File: src/rtl/alu_issue_sequencer_if.sv
// Bus between the ALU issue sequencer and its host: program load, run control,
// ALU operand/result path, status and the result-buffer read port.
interface alu_issue_sequencer_if #(
  parameter int AW = 3
) ();
  logic          prog_we;
  logic [AW-1:0] prog_addr;
  logic [7:0]    prog_a;
  logic [7:0]    prog_b;
  logic [2:0]    prog_op;
  logic [AW:0]   prog_len;
  logic          start;
  logic [7:0]    a;
  logic [7:0]    b;
  logic [2:0]    opcode;
  logic [7:0]    alu_out;
  logic          carry_out;
  logic          busy;
  logic          done;
  logic [AW:0]   res_count;
  logic [AW-1:0] rd_addr;
  logic [8:0]    rd_data;

  // Host side: loads programs, starts runs, hosts the ALU and reads results.
  modport master (
    output prog_we, prog_addr, prog_a, prog_b, prog_op, prog_len, start,
    output alu_out, carry_out, rd_addr,
    input  a, b, opcode, busy, done, res_count, rd_data
  );

  // Sequencer side.
  modport slave (
    input  prog_we, prog_addr, prog_a, prog_b, prog_op, prog_len, start,
    input  alu_out, carry_out, rd_addr,
    output a, b, opcode, busy, done, res_count, rd_data
  );
endinterface

File: src/rtl/alu_issue_sequencer.sv
// Self-running ALU issuer: steps through a stored {a, b, opcode} program, waits out
// the ALU latency per entry and captures {carry_out, alu_out} into a result buffer.
module alu_issue_sequencer #(
  parameter int DEPTH   = 8,
  parameter int AW      = 3,
  parameter int ALU_LAT = 1
) (
  input logic                  clk,
  input logic                  reset,
  alu_issue_sequencer_if.slave bus
);

  localparam int CW = (ALU_LAT > 1) ? $clog2(ALU_LAT) : 1;

  typedef enum logic [2:0] {
    S_IDLE,
    S_ISSUE,
    S_WAIT,
    S_CAPTURE,
    S_DONE
  } state_t;

  typedef struct packed {
    logic [7:0] a;
    logic [7:0] b;
    logic [2:0] op;
  } entry_t;

  state_t        r_state;
  state_t        w_next_state;
  logic          w_busy;
  logic          w_done;
  logic          w_last;
  logic [AW:0]   w_len_clamped;

  entry_t        r_prog [DEPTH];
  logic [8:0]    r_res  [DEPTH];
  logic [AW:0]   r_len;
  logic [AW-1:0] r_idx;
  logic [CW-1:0] r_wait_cnt;
  logic [AW:0]   r_res_count;
  logic [7:0]    r_a;
  logic [7:0]    r_b;
  logic [2:0]    r_op;
  logic [8:0]    r_rd_data;

  assign w_len_clamped = (bus.prog_len > (AW+1)'(DEPTH)) ? (AW+1)'(DEPTH) : bus.prog_len;
  assign w_last        = (({1'b0, r_idx} + (AW+1)'(1)) == r_len);

  always_ff @(posedge clk) begin
    if (reset) r_state <= S_IDLE;
    else       r_state <= w_next_state;
  end

  // NOTE: every output of this block gets a default first so no path infers a latch.
  always_comb begin
    w_next_state = r_state;
    w_busy       = 1'b1;
    w_done       = 1'b0;
    unique case (r_state)
      S_IDLE: begin
        w_busy = 1'b0;
        if (bus.start) w_next_state = (w_len_clamped == '0) ? S_DONE : S_ISSUE;
      end
      S_ISSUE:   w_next_state = S_WAIT;
      S_WAIT:    if (r_wait_cnt == '0) w_next_state = S_CAPTURE;
      S_CAPTURE: w_next_state = w_last ? S_DONE : S_ISSUE;
      S_DONE: begin
        w_done       = 1'b1;
        w_next_state = S_IDLE;
      end
      default: w_next_state = S_IDLE;
    endcase
  end

  // NOTE: program and result memories have no reset; captured results survive an abort.
  always_ff @(posedge clk) begin
    if (bus.prog_we && !w_busy)
      r_prog[bus.prog_addr] <= '{a: bus.prog_a, b: bus.prog_b, op: bus.prog_op};
    if (!reset && r_state == S_CAPTURE)
      r_res[r_idx] <= {bus.carry_out, bus.alu_out};
  end

  // Registered read: a capture to the same entry becomes visible one cycle later.
  always_ff @(posedge clk) begin
    if (reset) r_rd_data <= '0;
    else       r_rd_data <= r_res[bus.rd_addr];
  end

  always_ff @(posedge clk) begin
    if (reset) begin
      r_a         <= '0;
      r_b         <= '0;
      r_op        <= '0;
      r_len       <= '0;
      r_idx       <= '0;
      r_wait_cnt  <= '0;
      r_res_count <= '0;
    end else begin
      unique case (r_state)
        S_IDLE: begin
          if (bus.start) begin
            r_len       <= w_len_clamped;
            r_idx       <= '0;
            r_res_count <= '0;
          end
        end
        S_ISSUE: begin
          r_a        <= r_prog[r_idx].a;
          r_b        <= r_prog[r_idx].b;
          r_op       <= r_prog[r_idx].op;
          r_wait_cnt <= CW'(ALU_LAT - 1);
        end
        S_WAIT: begin
          if (r_wait_cnt != '0) r_wait_cnt <= r_wait_cnt - 1'b1;
        end
        S_CAPTURE: begin
          r_res_count <= r_res_count + 1'b1;
          r_idx       <= r_idx + 1'b1;
        end
        default: ;
      endcase
    end
  end

  assign bus.a         = r_a;
  assign bus.b         = r_b;
  assign bus.opcode    = r_op;
  assign bus.busy      = w_busy;
  assign bus.done      = w_done;
  assign bus.res_count = r_res_count;
  assign bus.rd_data   = r_rd_data;

endmodule

File: src/flat_wrapper.sv
// flat-port wrapper written by rule: the top's interface ports become plain ports
module alu_issue_sequencer_flat 
#(
  parameter int DEPTH   = 8,
  parameter int AW      = 3,
  parameter int ALU_LAT = 1
)
  (clk, reset, bus_prog_we, bus_prog_addr, bus_prog_a, bus_prog_b, bus_prog_op, bus_prog_len, bus_start, bus_alu_out, bus_carry_out, bus_rd_addr, bus_a, bus_b, bus_opcode, bus_busy, bus_done, bus_res_count, bus_rd_data);
  alu_issue_sequencer_if #(.AW(AW)) bus_i ();
  input logic clk;
  input logic reset;
  input wire logic [$bits(bus_i.prog_we)-1:0] bus_prog_we;
  input wire logic [$bits(bus_i.prog_addr)-1:0] bus_prog_addr;
  input wire logic [$bits(bus_i.prog_a)-1:0] bus_prog_a;
  input wire logic [$bits(bus_i.prog_b)-1:0] bus_prog_b;
  input wire logic [$bits(bus_i.prog_op)-1:0] bus_prog_op;
  input wire logic [$bits(bus_i.prog_len)-1:0] bus_prog_len;
  input wire logic [$bits(bus_i.start)-1:0] bus_start;
  input wire logic [$bits(bus_i.alu_out)-1:0] bus_alu_out;
  input wire logic [$bits(bus_i.carry_out)-1:0] bus_carry_out;
  input wire logic [$bits(bus_i.rd_addr)-1:0] bus_rd_addr;
  output wire logic [$bits(bus_i.a)-1:0] bus_a;
  output wire logic [$bits(bus_i.b)-1:0] bus_b;
  output wire logic [$bits(bus_i.opcode)-1:0] bus_opcode;
  output wire logic [$bits(bus_i.busy)-1:0] bus_busy;
  output wire logic [$bits(bus_i.done)-1:0] bus_done;
  output wire logic [$bits(bus_i.res_count)-1:0] bus_res_count;
  output wire logic [$bits(bus_i.rd_data)-1:0] bus_rd_data;
  assign bus_i.prog_we = bus_prog_we;
  assign bus_i.prog_addr = bus_prog_addr;
  assign bus_i.prog_a = bus_prog_a;
  assign bus_i.prog_b = bus_prog_b;
  assign bus_i.prog_op = bus_prog_op;
  assign bus_i.prog_len = bus_prog_len;
  assign bus_i.start = bus_start;
  assign bus_i.alu_out = bus_alu_out;
  assign bus_i.carry_out = bus_carry_out;
  assign bus_i.rd_addr = bus_rd_addr;
  assign bus_a = bus_i.a;
  assign bus_b = bus_i.b;
  assign bus_opcode = bus_i.opcode;
  assign bus_busy = bus_i.busy;
  assign bus_done = bus_i.done;
  assign bus_res_count = bus_i.res_count;
  assign bus_rd_data = bus_i.rd_data;
  alu_issue_sequencer #(.DEPTH(DEPTH), .AW(AW), .ALU_LAT(ALU_LAT)) u_core (.clk(clk), .reset(reset), .bus(bus_i));
endmodule
File: config.mk
export PLATFORM = ihp-sg13g2
export DESIGN_NAME = alu_issue_sequencer_flat
export DESIGN_NICKNAME = d
export VERILOG_FILES = /design/src/rtl/alu_issue_sequencer_if.sv /design/src/rtl/alu_issue_sequencer.sv /design/src/flat_wrapper.sv
export SDC_FILE = /design/constraint.sdc
export NUM_CORES = 1
export LEC_CHECK = 0
export BUFFER_PORTS_ARGS = -buffer_cell sg13g2_buf_2
export CAP_MARGIN = 20
export CORE_MARGIN = 24
export CORE_UTILIZATION = 60
export DETAILED_ROUTE_END_ITERATION = 16
export GPL_ROUTABILITY_DRIVEN = 0
export GPL_TIMING_DRIVEN = 0
export PLACE_DENSITY = 0.89
export SYNTH_ARGS = -nofsm -noshare
export SYNTH_HDL_FRONTEND = slang
export SYNTH_SLANG_ARGS = --single-unit
File: constraint.sdc
create_clock -name clk -period 3 [get_ports clk]
set_input_delay 0.6 -clock clk [delete_from_list [all_inputs] [get_ports clk]]
set_output_delay 0.6 -clock clk [all_outputs]
set_load 0.02 [all_outputs]
Word-level counts from Yosys, hierarchy flattened --
Memory sizes are Yosys's and may differ from the RTL's. A register that Yosys moved wholly into a read port is not among the register bits. Index checks and enable logic that the tools add are counted. Widths: inputs -> output; s select.
Cells by class: $add $sub $neg 4, $lt $le $gt $ge 1, equality and inequality tests 7, multiplexer cells 18, reduce and logical (&&, ||, !) cells 10
Operator list (count):
- $mux 3 | 5
- $pmux 3 s4 | 1
- $mux 4 | 2
- $pmux 4 s2 | 1
- $mux 1 | 7
- $eq 3x2->1 const B | 2
- $pmux 3 s2 | 1
- $reduce_and 2->1 | 3
- $add 3x1->4 const B | 1
- $add 4x1->4 const B | 1
- $eq 4x4->1 | 1
- $gt 4x4->1 const B | 1
- $logic_not 4->1 | 1
- $ne 2x2->1 const B | 2
- $reduce_bool 2->1 | 2
- $add 3x1->3 const B | 1
- $eq 3x1->1 const B | 1
- $eq 3x3->1 const B | 1
- $logic_not 3->1 | 1
- $logic_and 1x1->1 | 2
- $pmux 1 s2 | 1
- $logic_not 1->1 | 1
- $sub 1x1->1 const B | 1
Word-level totals: bits in registers 15, bits in writable memories 224, output and inout bits 34, logic and storage cells 47, memories kept 2
Memory list:
- u_core.r_prog | depth 8, bits a word 19, rd ports 1, clocked after memory_dff 1, wr ports 1, RTL line alu_issue_sequencer.sv:36 | entry_t r_prog [DEPTH];
- u_core.r_res | depth 8, bits a word 9, rd ports 1, clocked after memory_dff 1, wr ports 1, RTL line alu_issue_sequencer.sv:37 | logic [8:0] r_res [DEPTH];

Longest topological paths before layout --
Gate-level depths: netlist of the first run.
depth in word-level cells 6, gate-level depth with buffers 8, gate-level depth less buffers 5

Least setup slack after synthesis of the first run --
No wires, ideal clock.
path type input port to flip-flop, from input port bus_rd_addr[2], to register u_core.r_rd_data[4] (netlist: u_core.bus.rd_data[4]), read port of u_core.r_res, setup time 0.126 ns, arrival 1.393 ns, slack 1.481 ns, cell stages on the path 5, path through buf_2 -> buf_2 -> mux4_1 -> nand2b_1 -> a21oi_1
RTL lines:
- from (decl) | RTL line flat_wrapper.sv:21 | input wire logic [$bits(bus_i.rd_addr)-1:0] bus_rd_addr;
- to (decl) | RTL line alu_issue_sequencer.sv:45 | logic [8:0] r_rd_data;

==> results of run 1 <==
==> power by group <==
group	total (mW)	switching [mW]	internal, mW
combinational	1.38	0.561	0.819
sequential	6.33	0.325	6.01
clock	3.27	1.08	2.20
==> synth_stat cells, drive strengths merged <==
library cell | instances | area [um^2]
a21o | 3 | 38.1
a21oi | 74 | 671
a221oi | 13 | 189
a22oi | 17 | 184
and2 | 13 | 118
and3 | 1 | 12.7
and4 | 2 | 29.0
buf | 100 | 1240
dfrbpq | 266 | 13000
inv | 13 | 76.2
mux2 | 254 | 4720
mux4 | 18 | 686
nand2 | 25 | 181
nand2b | 18 | 163
nand3 | 12 | 109
nand3b | 9 | 114
nand4 | 2 | 21.8
nor2 | 27 | 207
nor2b | 38 | 348
nor3 | 13 | 118
nor4 | 6 | 65.3
o21ai | 44 | 399
or2 | 2 | 18.1
or4 | 2 | 29.0
tiehi | 1 | 7.26
xnor2 | 2 | 29.0
xor2 | 2 | 29.0
==> flip-flops by register name, indices dropped and copies added, names as in the netlist <==
register              count
u_core.r_len              4
u_core.r_res             72
u_core.bus.rd_data        9
u_core.bus.b              8
u_core.r_prog           152
u_core.bus.a              8
u_core.r_state            3
u_core.r_idx              3
u_core.bus.opcode         3
u_core.bus.res_count      4
==> metrics by stage <==
stage	cells	util, %	area [um^2]	setup WS (ps)	hold WS [ps]
floorplan	1242	-	24800	1480	283
global placement	1285	68.3	25200	1250	299
detailed placement	1349	69.5	25600	582	308
CTS	1399	75.2	27700	741	318
global route	1399	75.2	27700	592	324
finish	1399	75.2	27700	667	316
==> metal layers <==
metal / part of all wire [%] / global-route usage, % / vias up
Metal1: - / - / 4289
Metal2: 50 / 27.3 / 4145
Metal3: 43 / 17.3 / 400
Metal4: 6.5 / 1.25 / 6
Metal5: 0.10 / 0 / -
==> cell type report <==
class / instances / area share (%)
multi-input cells: 597 / 30.6
repair buffers: 107 / 3.09
plain buffers: 100 / 4.47
flip-flops and latches: 266 / 47.1
inverters: 13 / 0.275
tie cells: 266 / 6.97
clock buffers: 50 / 7.48
==> worst register-to-register path: cells and delay by family, from the launching register on <==
kind                   cells  stage delay, ps
AOI/OAI and AO/OA          1             150
and+or+nand+nor            2             270
buffers and inverters      8            1620
DFF                        1             170
==> final timing paths <==
kind | to | cells after the start | slack [ps]
worst max-delay path | u_core.bus.b[6] | 11 | 670
worst min-delay path | u_core.r_len[3] | 2 | 320
worst max register to register | u_core.bus.b[6] | 11 | 670
worst min register to register | u_core.r_len[3] | 2 | 320
==> layout by cell type (no fill, tap or decap), types with 3 or more instances in the layout <==
| cell | n |
|---|---|
| inv_1 | 12 |
| nor2_1 | 24 |
| buf_16 | 45 |
| nand3b_1 | 9 |
| and2_1 | 13 |
| buf_2 | 62 |
| mux2_2 | 64 |
| a221oi_1 | 13 |
| nor3_1 | 13 |
| nand2_1 | 25 |
| buf_4 | 29 |
| nor2b_1 | 37 |
| nor2_2 | 3 |
| a21oi_1 | 74 |
| mux4_1 | 18 |
| nor4_1 | 6 |
| tiehi | 266 |
| nand3_1 | 12 |
| buf_1 | 105 |
| o21ai_1 | 44 |
| mux2_1 | 190 |
| buf_8 | 16 |
| a22oi_1 | 17 |
| dfrbpq_1 | 266 |
| nand2b_1 | 18 |
| a21o_1 | 3 |
==> cells by family after synthesis <==
logic type,share of synthesized area (%)
other,0.0318
xor gates and xnor gates,0.254
muxes,23.7
and+or+nand+nor,6.72
AOI/OAI and AO/OA,6.49
DFF,57.1
buffers and inverters,5.75
==> run_results.csv, run 1 <==
group,metric,value,unit
status,status,"finished clean",
worst_hold_path,hp-class,"reg2reg",
critical_path,crit_path_max_incr_delay,300,ps
power,p_leak,811,nW
critical_path,required,3180,ps
yosys,synth_cell_types,35,
detailed_routing,drc,0,
cts,cts_tree,"done",
critical_path,critical_path.slowest_cell,"buf_1",
yosys,syn_inst,977,
grt,grt_pass1_vias,9167,
critical_path,path_class,"reg2reg",
grt,antenna_found_initial,0,
timing,layout_worst_path_cycle_share,77.8,%
floorplan,ios,76,
critical_path,critPathMostFrequentCell,"buf_1",
cells_and_area,multiInputGateArea,8490,um^2
critical_path,critical_path_buf_inv_count,8,
grt,grt_pass1_wl,73700,um
cells_and_area,final_nets,1436,
timing,finalCriticalPeriod,2330,ps
power,finalPower,11.0,mW
timing,max_freq,0.429,GHz
detailed_routing,routed-wl-metal4,3250,um
detailed_routing,wirelength,50000,um
cts,hold_buffers,0,
cells_and_area,regArea,13000,um^2
cts,h-tree-depth,3,
timing,setup_tns,0,ps
power,ir_drop,5520,uV
detailed_routing,drtPass1Iterations,5,
timing,final-setup-viol-count,0,
critical_path,cp_max_fo,8,
grt,grt_max_degree,9,
timing,slew_headroom,78.5,%
detailed_routing,vias,8840,
cts,ctsResizeCount,0,
timing,rsz0062_at_grt,"no",
detailed_routing,ant_nets,0,
yosys,avgSynthCellArea,23.4,um^2
cts,cts_setup_buffers,0,
floorplan,rows,50,
timing,hold_viol,0,
cts,clock-root-buffer,"buf_8",
cells_and_area,drive_gt1_share,15.8,%
floorplan,placeableCoreArea,36800,um^2
cts,clockBufferDepth,3,
cts,clkLatencyLatePin,310,ps
critical_path,arrival,2510,ps
timing,fin_skew,4.77,ps
detailed_routing,wl_per_cell,35.7,um
placement,hpwl,35000,um
detailed_routing,route.metal3.wl,21500,um
cells_and_area,n_antenna_cell,0,
power,power.density,397,nW/um^2
cells_and_area,syn_to_final_growth,21.2,%
grt,track_usage,11.2,%
yosys,ys_seq_area_share,57.1,%
cts,numCtsBuffers,43,
yosys,synth_area,22800,um^2
flow_run,cap_violations,0,
floorplan,die_h,243,um
detailed_routing,viasPerCell,6.32,
floorplan,taps,0,
detailed_routing,wl_metal2,25200,um
critical_path,critPathTopFamily,"buffers and inverters",
cells_and_area,fill_cells,1330,
placement,port_buffers,43,
floorplan,dieWidth,243,um
timing,tightest_slew,539,ps
critical_path,critPathLaunch,"u_core.r_idx[1]",
detailed_routing,drt-initial-drc-count,720,
critical_path,cp-start-kind,"register",
grt,grt.overflow.total,0,
critical_path,path_cells,"buf_4 -> buf_1 -> buf_4 -> buf_1 -> buf_2 -> buf_1 -> buf_2 -> buf_1 -> a21oi_1 -> nor2_1 -> nor2_1",
yosys,yosysWarnings,1,
cts,clkTransAtPathRegs,20,ps
yosys,ys_ff_latch,266,
timing,drv_slew,0,
critical_path,worstSetupEndpointType,"register",
worst_hold_path,hold_start,"u_core.r_len[3]",
cts,clkSinkCount,266,
critical_path,r2r_start,"u_core.r_idx[1]",
floorplan,die_area,59100,um^2
timing,drv_fanout,0,
floorplan,initial_utilization,62.0,%
No activity file was read; power rests on OpenSTA's default activity.
==> run 2, diff against run 1 <==
--- a/config.mk
+++ b/config.mk
@@ -8,11 +8,11 @@
 export BUFFER_PORTS_ARGS = -buffer_cell sg13g2_buf_2
 export CAP_MARGIN = 20
 export CORE_MARGIN = 24
-export CORE_UTILIZATION = 60
+export CORE_UTILIZATION = 54
 export DETAILED_ROUTE_END_ITERATION = 16
 export GPL_ROUTABILITY_DRIVEN = 0
 export GPL_TIMING_DRIVEN = 0
-export PLACE_DENSITY = 0.89
+export PLACE_DENSITY = 0.85
 export SYNTH_ARGS = -nofsm -noshare
 export SYNTH_HDL_FRONTEND = slang
 export SYNTH_SLANG_ARGS = --single-unit
==> constraint.sdc (replaced) <==
create_clock -name clk -period 2 [get_ports clk]
set_input_delay 0.4 -clock clk [delete_from_list [all_inputs] [get_ports clk]]
set_output_delay 0.4 -clock clk [all_outputs]
set_load 0.02 [all_outputs]
==> run 2 against run 1 <==
Via count fell by 2.4%. Register-to-register slack got worse by 560 ps. Utilization fell by 7.8 points.
==> run_results.csv, run 2 (synthesized netlist as in run 1, its figures left out) <==
group,metric,value,unit
timing,hold_ws,295,ps
critical_path,worstSetupEndpointType,"register",
power,power.density,593,nW/um^2
placement,pre_cts_ws,-238,ps
critical_path,path_class,"reg2reg",
cells_and_area,fin_area,27700,um^2
grt,grt_pass1_vias,9092,
cells_and_area,n_antenna_cell,0,
placement,hpwl,35100,um
grt,grt.overflow.total,0,
timing,finalCriticalPeriod,1900,ps
floorplan,taps,0,
timing,final-setup-viol-count,0,
worst_hold_path,hp-class,"in2reg",
timing,slew_headroom,81.5,%
cells_and_area,final_nets,1436,
placement,dp.cells,1349,
critical_path,required,2180,ps
timing,setup_tns,0,ps
timing,tightest_slew,463,ps
detailed_routing,drc,0,
floorplan,placeableCoreArea,41200,um^2
detailed_routing,viasPerCell,6.17,
grt,grt_use_metal4,0.354,%
timing,hold_viol,0,
detailed_routing,ant_nets,0,
flow_run,cap_violations,0,
critical_path,arrival,2070,ps
cts,hold_buffers,0,
floorplan,dieWidth,254,um
floorplan,die_area,64300,um^2
cells_and_area,final_cell_mix,"dfrbpq_1 (266), tiehi (266), mux2_1 (190), buf_1 (87), buf_2 (80)",
timing,layout_worst_path_cycle_share,94.9,%
critical_path,cp-start-kind,"register",
grt,grtUsagemetal2,24.1,%
timing,drv_slew,0,
timing,max_freq,0.527,GHz
floorplan,die_h,254,um
grt,grt_pass1_wl,70600,um
critical_path,cp_max_fo,8,
detailed_routing,drt-initial-drc-count,642,
cells_and_area,instances_no_fill,1399,
cts,numCtsBuffers,43,
timing,fin_skew,6.65,ps
cts,clockBufferDepth,3,
timing,worst_slack,103,ps
power,finalPower,16.4,mW
grt,grtUsagemetal3,15.0,%
floorplan,ios,76,
power,ir_drop,11200,uV
cells_and_area,utilization,67.4,%
placement,dpl_cell_area,25600,um^2
status,status,"finished clean",
grt,grt_max_degree,9,
cells_and_area,largest_register_ffs,152,
cts,h-tree-depth,3,
timing,drv_fanout,0,
placement,port_buffers,43,
detailed_routing,wirelength,47300,um
cts,clkLatencyLatePin,300,ps
detailed_routing,drtPass1Iterations,5,
power,p_leak,1060,nW
cts,clock-root-buffer,"buf_8",
cells_and_area,syn_to_final_growth,21.4,%
floorplan,rows,53,
grt,grt.busiest_layer,"Metal2",
cts,clkSinkCount,266,
cells_and_area,regMostFlops,"u_core.r_prog",
cts,clkTransAtPathRegs,30,ps
grt,antenna_found_initial,0,
cells_and_area,drive_gt1_share,17.2,%
grt,track_usage,9.62,%
timing,rsz0062_at_grt,"no",
cts,cts_tree,"done",
detailed_routing,vias,8628,
floorplan,initial_utilization,55.5,%
cts,cts_setup_buffers,0,
detailed_routing,wl_per_cell,33.8,um
-- run 2: final cells by class --
| class | instances | area, um^2 |
|---|---|---|
| plain buffers | 100 | 1240 |
| clock buffers | 50 | 2070 |
| fillers | 1760 | 13400 |
| inverters | 13 | 76.2 |
| multi-input cells | 597 | 8490 |
| flip-flops and latches | 266 | 13000 |
| tie cells | 266 | 1930 |
| repair buffers | 107 | 887 |
-- run 2: layer usage --
layer   up-vias  share of wire, %  wire length, um
Metal5        -              0.34              159
Metal4       14               4.2             2000
Metal3      283                43            20500
Metal2     4051                52            24700
Metal1     4280                 -                -
-- run 2: final timing paths --
check                                from                 endpoint  slack, ps  cells past startpoint
hold / removal            bus_prog_len[3]          u_core.r_len[3]        300                      3
hold reg to reg   u_core.bus.res_count[3]  u_core.bus.res_count[3]        310                      2
setup / recovery          u_core.r_idx[0]          u_core.bus.a[2]        100                     10
setup reg to reg          u_core.r_idx[0]          u_core.bus.a[2]        100                     10
-- run 2: what timing repair did --
action,CTS,global route
resized for setup,9,11
setup endpoints to repair,56,69
cloned,0,0
-- run 2: where the power goes --
group | internal, mW | switching, mW
clock network | 3.30 | 1.62
logic | 1.23 | 0.789
registers | 9.01 | 0.483
-- run 2: worst max-delay path, stage by stage, from the launching register on --
cell and delay [ps]:
dfrbpq_1 200, buf_8 90, buf_4 90, buf_1 220, buf_2 190, buf_1 230
buf_2 180, buf_2 170, a21oi_1 90, a221oi_1 210, a21oi_1 120
==> run 3, diff against run 2 <==
--- a/config.mk
+++ b/config.mk
@@ -12,6 +12,7 @@
 export DETAILED_ROUTE_END_ITERATION = 16
 export GPL_ROUTABILITY_DRIVEN = 0
 export GPL_TIMING_DRIVEN = 0
+export MAX_ROUTING_LAYER = Metal4
 export PLACE_DENSITY = 0.85
 export SYNTH_ARGS = -nofsm -noshare
 export SYNTH_HDL_FRONTEND = slang
==> run 3 against run 2 <==
Clock power about the same. Clock skew down 1.4 ps. Combinational power about the same. Count of clock-buffer cells in the layout unchanged. Sequential power about the same. Setup slack worse by 11 ps. Sequential share of layout area unchanged. Final cell count unchanged. Fmax down 0.58%. Routed wire length up 0.16%. Critical endpoint is now u_core.r_res[4][5]. Highest routed layer is now Metal4.
==> run_results.csv, run 3 (synthesized netlist as in run 1, its figures left out) <==
group,metric,value,unit
critical_path,cp-start-kind,"register",
cells_and_area,fill_cells,1760,
cells_and_area,final_cell_mix,"dfrbpq_1 (266), tiehi (266), mux2_1 (190), buf_1 (87), buf_2 (80)",
cts,numCtsBuffers,43,
timing,setup_tns,0,ps
timing,slew_headroom,81.8,%
cts,clkSinkCount,266,
critical_path,rr_worst_depth,8,
grt,antenna_found_initial,0,
floorplan,initial_utilization,55.5,%
power,p_leak,1060,nW
detailed_routing,ant_nets,0,
cells_and_area,n_antenna_cell,0,
cts,clkTransAtPathRegs,30,ps
timing,fin_skew,5.27,ps
timing,layout_worst_path_cycle_share,95.4,%
floorplan,placeableCoreArea,41200,um^2
power,power.density,592,nW/um^2
critical_path,critPathTopFamily,"buffers and inverters",
cts,hold_buffers,0,
timing,final-setup-viol-count,0,
timing,finalCriticalPeriod,1910,ps
status,status,"finished clean",
detailed_routing,drc,0,
cts,cts_setup_buffers,0,
timing,drv_fanout,0,
floorplan,die_area,64300,um^2
grt,grt_pass1_wl,70900,um
power,ir_drop,11100,uV
timing,hold_viol,0,
cells_and_area,fin_area,27700,um^2
detailed_routing,route.metal3.wl,20500,um
cts,cts_tree,"done",
critical_path,r2r_setup_slack,90,ps
critical_path,r2r_start,"u_core.r_idx[0]",
critical_path,crit_path_max_incr_delay,300,ps
detailed_routing,viasPerCell,6.21,
detailed_routing,wl_metal2,24800,um
critical_path,cp_max_fo,8,
floorplan,die_h,254,um
critical_path,cp_num_cells,8,
timing,rsz0062_at_grt,"no",
floorplan,taps,0,
cts,h-tree-depth,3,
placement,port_buffers,43,
detailed_routing,wl_per_cell,33.8,um
floorplan,rows,53,
timing,max_freq,0.524,GHz
grt,track_usage,13.3,%
critical_path,critical_path.slowest_cell,"buf_1",
detailed_routing,vias,8683,
timing,tightest_slew,456,ps
cells_and_area,drive_gt1_share,17.2,%
floorplan,dieWidth,254,um
cts,clock-root-buffer,"buf_8",
critical_path,critPathMostFrequentCell,"buf_1",
grt,grt.overflow.total,0,
critical_path,worstSetupEndpointType,"register",
worst_hold_path,hp-class,"in2reg",
critical_path,critPathLaunch,"u_core.r_idx[0]",
detailed_routing,wirelength,47300,um
critical_path,arrival,2090,ps
grt,grt_max_degree,9,
detailed_routing,routed-wl-metal4,2000,um
flow_run,cap_violations,0,
cells_and_area,final_nets,1436,
placement,hpwl,35100,um
floorplan,ios,76,
critical_path,r2r_end,"u_core.r_res[4][5]",
cts,clockBufferDepth,3,
critical_path,critical_path_buf_inv_count,6,
detailed_routing,drtPass1Iterations,4,
critical_path,required,2180,ps
critical_path,path_cells,"buf_8 -> buf_1 -> buf_1 -> buf_1 -> nor4_1 -> buf_4 -> buf_1 -> mux2_1",
grt,grt_pass1_vias,9132,
cells_and_area,largest_register_ffs,152,
cells_and_area,syn_to_final_growth,21.4,%
timing,drv_slew,0,
critical_path,crit_end,"u_core.r_res[4][5]",
critical_path,path_class,"reg2reg",
cts,clkLatencyLatePin,310,ps
cells_and_area,regMostFlops,"u_core.r_prog",
detailed_routing,drt-initial-drc-count,633,
placement,dpl_cell_area,25600,um^2
==> run 3: cell counts in the layout (fill, tap and decap cells not counted) <==
No cell type changed its count.
==> run 3: final cells by class <==
| type | instances | area [um^2] | area share, % |
|---|---|---|---|
| Buffer | 100 | 1240 | 4.46 |
| Inverter | 13 | 76.2 | 0.275 |
| Sequential cell | 266 | 13000 | 47.0 |
| Tie cell | 266 | 1930 | 6.96 |
| Clock buffer | 50 | 2070 | 7.47 |
| Timing Repair Buffer | 107 | 887 | 3.20 |
| Multi-Input combinational cell | 597 | 8490 | 30.6 |
==> run 3: how the worst min path moves through the flow <==
stage,startpoint,endpoint,slack (ps),cells after the start
6_report,bus_prog_len[3],u_core.r_len[3],300,3
5_1_grt,bus_prog_len[3],u_core.r_len[3],270,3
4_1_cts,bus_prog_len[1],u_core.r_len[1],270,3
3_5_place_dp,u_core.bus.res_count[3],u_core.bus.res_count[3],300,2
3_3_place_gp,u_core.bus.res_count[3],u_core.bus.res_count[3],300,2
2_1_floorplan,u_core.r_len[1],u_core.r_len[1],280,2
==> run 3: worst register-to-register path: stages (launching register included) <==
cell and delay (ps):
dfrbpq_1 190, buf_8 90, buf_1 180, buf_1 180, buf_1 220, nor4_1 230
buf_4 160, buf_1 300, mux2_1 240
==> run 3: through the flow <==
step	utilization, %	hold slack, ps	setup WS [ps]	instances	total power [mW]
3_3_place_gp	61.1	302	439	1285	11.3
4_1_cts	67.3	272	1.86	1399	16.4
5_1_grt	67.4	267	15.5	1399	16.9
2_1_floorplan	-	283	681	1242	10.9
3_5_place_dp	62.2	304	-238	1349	11.5
6_report	67.4	296	91.9	1399	16.4
==> run 3: timing repair <==
action	CTS	global route
cloned	0	0
resized for setup	9	11
setup endpoints to repair	56	69
==> run 3: power by group <==
group / switching [mW] / internal [mW]
registers: 0.478 / 9.01
logic: 0.791 / 1.23
clock network: 1.61 / 3.30
total: 2.88 / 13.5
==> run 3: layer usage <==
layer | track usage (%) | share of wire, % | up-vias
Metal1 | - | - | 4277
Metal2 | 24.1 | 52 | 4092
Metal3 | 15.0 | 43 | 314
Metal4 | 0.348 | 4.2 | 0
Metal5 | - | 0 | -
